$ cat src/rtl/wave_burst_controller.sv
// ----------------------------------------------------------------------------
// wave_burst_controller
//   Sequencer for one up/down triangle counter. On start it clears the
//   counter for one cycle, then paces it with a prescaled enable strobe,
//   tracks the count direction and counts completed triangle periods. A burst
//   ends at a trough (counter value 0), either after the requested number of
//   periods or, in any mode, after a stop request.
//
//   Optional build macro: WAVE_BURST_PAUSE_EN adds a 'pause' input. While it
//   is high in RUN, the strobe is suppressed and the pacing/tracking state
//   holds.
//
// Ports
//   clk, rst      : clock, asynchronous active-high reset
//   start         : begin a burst (accepted only in IDLE)
//   stop          : early stop, honoured at the next period boundary
//   pause         : (WAVE_BURST_PAUSE_EN only) freeze pacing while in RUN
//   div           : strobe spacing, one tri_ena every div+1 clocks
//   periods       : burst length in full periods, 0 = continuous
//   tri_value     : current triangle counter value
//   tri_clr       : registered synchronous clear to the counter
//   tri_ena       : count enable to the counter (decoded from state/prescaler)
//   busy          : high in CLEAR and RUN
//   done          : one-cycle pulse on burst completion
//   period_count  : periods completed in the current or last burst
// ----------------------------------------------------------------------------
module wave_burst_controller #(
   parameter int unsigned N     = 8,
   parameter int unsigned DIV_W = 16,
   parameter int unsigned CNT_W = 8
) (
   input  logic             clk,
   input  logic             rst,
   input  logic             start,
   input  logic             stop,
`ifdef WAVE_BURST_PAUSE_EN
   input  logic             pause,
`endif
   input  logic [DIV_W-1:0] div,
   input  logic [CNT_W-1:0] periods,
   input  logic [N-1:0]     tri_value,
   output logic             tri_clr,
   output logic             tri_ena,
   output logic             busy,
   output logic             done,
   output logic [CNT_W-1:0] period_count
);

   // Turn-around values of the counter: MAX-1 going up, 1 going down.
   localparam logic [N-1:0] PEAK_M1 = {{(N-1){1'b1}}, 1'b0};
   localparam logic [N-1:0] ONE     = N'(1);

   typedef enum logic [1:0] {
      IDLE  = 2'd0,
      CLEAR = 2'd1,
      RUN   = 2'd2,
      DONE  = 2'd3
   } state_t;

   state_t           state;
   logic [DIV_W-1:0] div_q;
   logic [CNT_W-1:0] periods_q;
   logic [DIV_W-1:0] presc;
   logic             dir_down;
   logic             stop_pending;

   logic             paused;
   logic             strobe;
   logic             boundary;
   logic             finish;
   logic [CNT_W-1:0] pc_next;

`ifdef WAVE_BURST_PAUSE_EN
   assign paused = pause;
`else
   assign paused = 1'b0;
`endif

   // Strobe and period-boundary decode.
   assign strobe   = (state == RUN) && (presc == div_q) && !paused;
   assign tri_ena  = strobe;
   assign boundary = strobe && dir_down && (tri_value == ONE);
   assign pc_next  = period_count + CNT_W'(1);
   // A stop arriving on the boundary cycle itself also ends the burst.
   assign finish   = boundary &&
                     (((periods_q != '0) && (pc_next == periods_q)) ||
                      stop_pending || stop);

   // Burst sequencer with registered outputs.
   always_ff @(posedge clk or posedge rst) begin
      if (rst) begin
         state        <= IDLE;
         div_q        <= '0;
         periods_q    <= '0;
         presc        <= '0;
         dir_down     <= 1'b0;
         stop_pending <= 1'b0;
         tri_clr      <= 1'b0;
         busy         <= 1'b0;
         done         <= 1'b0;
         period_count <= '0;
      end else begin
         tri_clr <= 1'b0;
         done    <= 1'b0;
         case (state)
            IDLE: begin
               if (start) begin
                  div_q        <= div;
                  periods_q    <= periods;
                  period_count <= '0;
                  presc        <= '0;
                  stop_pending <= 1'b0;
                  dir_down     <= 1'b0;
                  tri_clr      <= 1'b1;
                  busy         <= 1'b1;
                  state        <= CLEAR;
               end
            end
            CLEAR: begin
               if (stop) stop_pending <= 1'b1;
               state <= RUN;
            end
            RUN: begin
               if (stop) stop_pending <= 1'b1;
               if (!paused) begin
                  presc <= strobe ? '0 : presc + DIV_W'(1);
               end
               if (strobe) begin
                  if (!dir_down && (tri_value == PEAK_M1)) begin
                     dir_down <= 1'b1;
                  end else if (boundary) begin
                     dir_down     <= 1'b0;
                     period_count <= pc_next;
                  end
               end
               if (finish) begin
                  busy  <= 1'b0;
                  done  <= 1'b1;
                  state <= DONE;
               end
            end
            DONE: begin
               state <= IDLE;
            end
            default: begin
               state <= IDLE;
            end
         endcase
      end
   end

endmodule
$ cat config.mk
export PLATFORM = ihp-sg13g2
export DESIGN_NAME = wave_burst_controller
export DESIGN_NICKNAME = d
export VERILOG_FILES = /design/src/rtl/wave_burst_controller.sv
export SDC_FILE = /design/constraint.sdc
export NUM_CORES = 1
export LEC_CHECK = 0
export ABC_AREA = 1
export BUFFER_PORTS_ARGS = -buffer_cell sg13g2_buf_4
export CORE_MARGIN = 17
export CORE_UTILIZATION = 25
export DETAILED_ROUTE_END_ITERATION = 8
export GPL_TIMING_DRIVEN = 0
export PLACE_DENSITY = 0.51
export SYNTH_ARGS = -nofsm -noshare
export SYNTH_HDL_FRONTEND = slang
export SYNTH_SLANG_ARGS = --single-unit
$ cat constraint.sdc
create_clock -name clk -period 1.9 [get_ports clk]
set_clock_uncertainty 0.05 [all_clocks]
set_input_delay 0.38 -clock clk [delete_from_list [all_inputs] [get_ports clk]]
set_output_delay 0.38 -clock clk [all_outputs]
set_load 0.03 [all_outputs]
# ---- Yosys cells after proc, flatten, opt, wreduce, memory -nomap -nowiden
# Index checks and enable logic that the tools add are counted.
dict set report classes {
  add_sub_neg 2
  n_mux 25
  reduce_logical 21
  n_eq_ne 14
}
# operator n
set op_table {}
lappend op_table {{two-way mux 16 bit} 2}
lappend op_table {{two-way mux 8 bit} 4}
lappend op_table {{one-hot mux 16 bit (2 select lines)} 1}
lappend op_table {{adder 16 x 1 -> 16 bit (second input constant)} 1}
lappend op_table {{== test 16 bit} 1}
lappend op_table {{one-hot mux 8 bit (2 select lines)} 1}
lappend op_table {{two-way mux 1 bit} 11}
lappend op_table {{adder 8 x 1 -> 8 bit (second input constant)} 1}
lappend op_table {{== test 8 x 1 -> 1 bit (second input constant)} 1}
lappend op_table {{== test 8 bit} 1}
lappend op_table {{== test 8 bit (second input constant)} 1}
lappend op_table {{inequality test 2 bit (second input constant)} 4}
lappend op_table {{one-hot mux 2 bit (4 select lines)} 1}
lappend op_table {{nonzero test 8 bit} 1}
lappend op_table {{logical AND 1 bit} 6}
lappend op_table {{one-hot mux 1 bit (2 select lines)} 3}
lappend op_table {{AND reduction 2 bit} 3}
lappend op_table {{AND reduction 3 bit} 2}
lappend op_table {{AND reduction 5 bit} 1}
lappend op_table {{== test 2 bit (second input constant)} 2}
lappend op_table {{two-way mux 2 bit} 2}
lappend op_table {{inequality test 2 x 1 -> 1 bit (second input constant)} 2}
lappend op_table {{AND reduction 4 bit} 1}
lappend op_table {{nonzero test 2 bit} 2}
lappend op_table {{6 further kinds} 7}
dict set report word_totals {
  ff_bits 55
  out_inout_bits 12
  in_bits 36
  elab_cells 72
}

# ---- Longest topological paths before layout
dict set report logic_depth {
  ltp_word 8
  mapped_depth 17
  mapped_depth_nobuf 17
}

# ---- Worst setup path before layout
# OpenSTA, ideal clock, no wires.
dict set report synth_timing {
  path_kind {flip-flop to output port}
  startpoint {reg presc[1]}
  endpoint {out tri_ena}
  t_arrival_ns 1.079
  path_stages_with_launch 6
  n_path_buf 0
  required_time_ns 1.470
  path_slack_ns 0.391
  path_cell_list {dfrbpq_1 > xnor2_1 > nand4_1 > nor3_1 > nand4_1 > nor4_1}
}
dict set report synth_between {
  elab_chain_len 2
}
# item line
set synth_rtl {}
lappend synth_rtl {{start, declared} 63} ;# logic [DIV_W-1:0] presc;
lappend synth_rtl {{start signal, assigned} 126} ;# presc <= strobe ? '0 : presc + DIV_W'(1);
lappend synth_rtl {{== test 16 bit} 80} ;# assign strobe = (state == RUN) && (presc == div_q) && !paused;
lappend synth_rtl {{logical AND 1 bit} 80}
lappend synth_rtl {{end, declared} 43} ;# output logic tri_ena,
# No other way between the ends.

# ---- Worst setup path in the final report
# Ends and elaborated chain as after synthesis.

==> impl_summary.log <==
[metrics] power density over cell area: 347 nW/um^2
[metrics] Reg-to-Reg End: period_count[5]$_DFFE_PP0P_
[metrics] largest fanout of any net on the critical path: 5
[metrics] average routed wire per standard cell: 26.5 um
[metrics] synth unique cells: 26
[metrics] hold_sp: state[0]$_DFFE_PP0P_
[metrics] Port-buffer cells: 47
[metrics] number of hold-slack violations in the final timing report: 0
[metrics] TritonCTS Buffers: 9
[metrics] status: finished, final reports clean
[metrics] Die Span Y: 179 um
[metrics] number of global-route vias before repair: 2581
[metrics] Final period util: 93.4%
[metrics] start-to-end type of the worst setup path: flip-flop to primary output
[metrics] switch share: 14.1%
[metrics] total number of yosys warnings: 1
[metrics] capture endpoint of the worst hold path: state[1]$_DFFE_PP0P_
[metrics] area share of the largest cell type after synthesis: 51.3%
[metrics] placeable core region: 20200 sq um
[metrics] Bufs on Longest Clock Path: 2
[metrics] hold path depth: 1
[metrics] Via Count: 2481
[metrics] part of the power in combinational logic: 3.2%
[metrics] DP Area: 6060 sq um
[metrics] flip-flop and latch count after synthesis: 55
[metrics] area growth from synthesis to layout: 20.0%
[metrics] total track usage: 4.71%
[metrics] worst reg2reg path startpoint: presc[1]$_DFFE_PP0P_
[metrics] maximum number of pins on one net before global-route repair: 9
[metrics] R2R Setup Slk: 0.15 ns
[metrics] CP Capture Type: primary output
[metrics] Worst Slack Setup Final: 0.126 ns
[metrics] proportion of layout cells with a drive suffix above 1: 18.0%
[metrics] drt first-iter violations: 88
[metrics] crit start category: flip-flop
[metrics] initial antenna violation count: 0
[metrics] leakage power of the design: 896 nW
[metrics] Clock H-tree levels: 3
[metrics] final setup fails: 0
[metrics] Metal4 routed wirelength: 205 um
[metrics] post-route cell area: 6300 sq um
[metrics] reported net switching power: 0.000309 W
[metrics] Syn Nets: 372
[metrics] most frequent cells in the layout: sg13g2_nand2_1 (56), sg13g2_dfrbpq_1 (55), sg13g2_buf_4 (47)
[metrics] residual overflow from global routing: 0
[metrics] internal portion of total power: 0.00188 W
[metrics] time the worst path needs with I/O delays and setup: 1.77 ns
[metrics] number of iterations in the first detailed-routing pass: 4
[metrics] part of the total power dissipated in the clock network: 28.8%
[metrics] RSZ-0062 raised after global routing: no
[metrics] final core occ: 31.2%
[metrics] Yosys top cell by area: sg13g2_dfrbpq_1
[metrics] final-stage net count: 449
[metrics] Peak VDD IR: 6.71 mV
[metrics] first-pass GRT wire length: 16.8 mm
[metrics] Total Wirelength: 10.9 mm
[metrics] row count: 37
[metrics] wl on Metal2: 5.77 mm
[metrics] most frequent standard cell in the layout excluding fill and tap cells: sg13g2_nand2_1
[metrics] post-place setup slack: 0.0204 ns
[metrics] ranking of synthesized cells by area: sg13g2_dfrbpq_1 (51%), sg13g2_nand2_1 (7.7%), sg13g2_mux2_1 (5.9%)
[metrics] clock tree from TritonCTS: built
[metrics] syn_area_per_cell: 15.6 sq um
[metrics] Hold Path Class: flip-flop to flip-flop
[metrics] clock latency at the later pin of the worst-skew pair: 0.18 ns
[metrics] total power consumption of the routed design: 0.00219 W
[metrics] die area: 32000 sq um
[metrics] Metal3 routed wirelength: 4.92 mm
[metrics] Die W: 179 um
[metrics] detailed-route DRC error count: 0
[metrics] pins over their fanout limit: 0
[metrics] sequential group share of total power: 68.0%
[metrics] placer's final routability congestion estimate: 0.461
[metrics] max-slew violation count: 0
[metrics] hpwl dp: 8.92 mm
[metrics] max-cap violations: 0
[metrics] starting density of the core: 26.0%
[metrics] post-DR vias/cell: 6.02
[metrics] final antenna diode count: 0
[metrics] required time worst endpoint: 1.47 ns
[metrics] final sum of negative setup slack: 0 ns
[metrics] clock root buffer: sg13g2_buf_8
[metrics] CTS clock-pin slew for the worst setup and hold paths: 0.03 ns
[metrics] r2r worst-path depth: 10
[metrics] tap cells: 0
[metrics] final antenna-violating net count: 0
[metrics] number of clock sinks: 55
[metrics] part of the Yosys area used for sequential elements: 51.3%
[metrics] Crit path arrival time: 1.34 ns
[metrics] tightest slew margin relative to the limit: 86.8%
[metrics] combined area of all synthesized cells: 5250 sq um
[metrics] max frequency: 564 MHz
[metrics] I/O pin count: 48
[metrics] slew of the pin with the lowest slew margin: 0.331 ns
[metrics] Cells after Synth: 336
==> stage by stage <==
stage	cells	hold slack, ns
after floorplan	336	0.214
after global placement	383	0.222
after detailed placement	401	0.236
after CTS	411	0.235
after global routing	412	0.252
final	412	0.235
==> per-layer routing <==
metal,GRT usage (%),vias up,part of all wire [%]
Metal3,7.87,38,45
Metal2,11.3,1132,53
Metal4,0,0,1.9
Metal5,0,-,0
Metal1,-,1311,-
==> how the worst max path moves through the flow <==
| stage | endpoint | slack [ns] | start |
|---|---|---|---|
| CTS | period_count[1]$_DFFE_PP0P_ | 0.008 | presc[1]$_DFFE_PP0P_ |
| floorplan | busy$_DFFE_PP0P_ | 0.30 | rst |
| global route | tri_ena | 0.005 | presc[1]$_DFFE_PP0P_ |
| detailed placement | period_count[1]$_DFFE_PP0P_ | 0.02 | presc[1]$_DFFE_PP0P_ |
| finish | tri_ena | 0.13 | presc[1]$_DFFE_PP0P_ |
| global placement | div_q[5]$_DFFE_PP0P_ | -0.20 | rst |
==> state kept, by name, summed over array words and instances, names as in the netlist, 2 cells and up <==
name,count
div_q,16
presc,16
period_count,8
periods_q,8
state,2
==> logic make-up (layout without fill, tap and decap cells) <==
| kind of cell | count (synthesis) | in the layout | share of synthesized area [%] |
|---|---|---|---|
| mux | 17 | 17 | 5.87 |
| buf+inv | 50 | 126 | 5.74 |
| simple gates | 163 | 163 | 26.6 |
| compound gates | 37 | 37 | 6.60 |
| flops | 55 | 55 | 51.3 |
| xor+xnor | 14 | 14 | 3.87 |
==> cell type report <==
class                           instances  area, sq um
Timing Repair Buffer                   66          824
Fill cell                            1356        13900
Clock buffer                            9          212
Sequential cell                        55         2690
Multi-Input combinational cell        231         2270
Clock inverter                          1         5.44
Buffer                                  5         54.4
Inverter                               45          247
==> critical path, cell delays in order, from the launching register on <==
cell and delay (ns):
sg13g2_dfrbpq_1 0.22, sg13g2_xnor2_1 0.16, sg13g2_nand4_1 0.16, sg13g2_nor3_1 0.11, sg13g2_nand4_1 0.14, sg13g2_nor4_2 0.20
sg13g2_buf_4 0.17
==> synthesized netlist by cell type <==
master,n
sg13g2_nor4_1,6
sg13g2_and3_1,3
sg13g2_nand3b_1,1
sg13g2_nor2b_2,1
sg13g2_nand2b_1,4
sg13g2_nand4_1,13
sg13g2_nor2_1,29
sg13g2_nand2_2,9
sg13g2_mux2_1,17
sg13g2_nor3_1,13
sg13g2_dfrbpq_1,55
sg13g2_inv_2,1
sg13g2_nor2_2,2
sg13g2_xnor2_1,9
sg13g2_xor2_1,5
sg13g2_a22oi_1,3
sg13g2_buf_2,1
sg13g2_nand3_1,22
sg13g2_a221oi_1,1
sg13g2_nand2_1,56
sg13g2_nor2b_1,4
sg13g2_buf_8,1
sg13g2_buf_1,3
sg13g2_a21oi_1,7
sg13g2_inv_1,44
sg13g2_o21ai_1,26
==> what timing repair did <==
| action | 4_1_cts | 5_1_grt |
|---|---|---|
| cloned | 0 | 0 |
| hold buffers | 0 | 0 |
| pin swaps | 0 | 1 |
| resized for setup | 1 | 2 |
| endpoints found under the setup margin | 1 | 9 |
| setup buffers | 0 | 1 |
==> power by group through the flow <==
stage	registers [W]	logic [W]	clock network [W]
floorplan	0.00150	0.0000165	0
global placement	0.00150	0.0000641	0
detailed placement	0.00150	0.0000701	0
CTS	0.00149	0.0000704	0.000645
global route	0.00149	0.0000754	0.000684
finish	0.00149	0.0000693	0.000631
(Power assumes the default switching activity.)
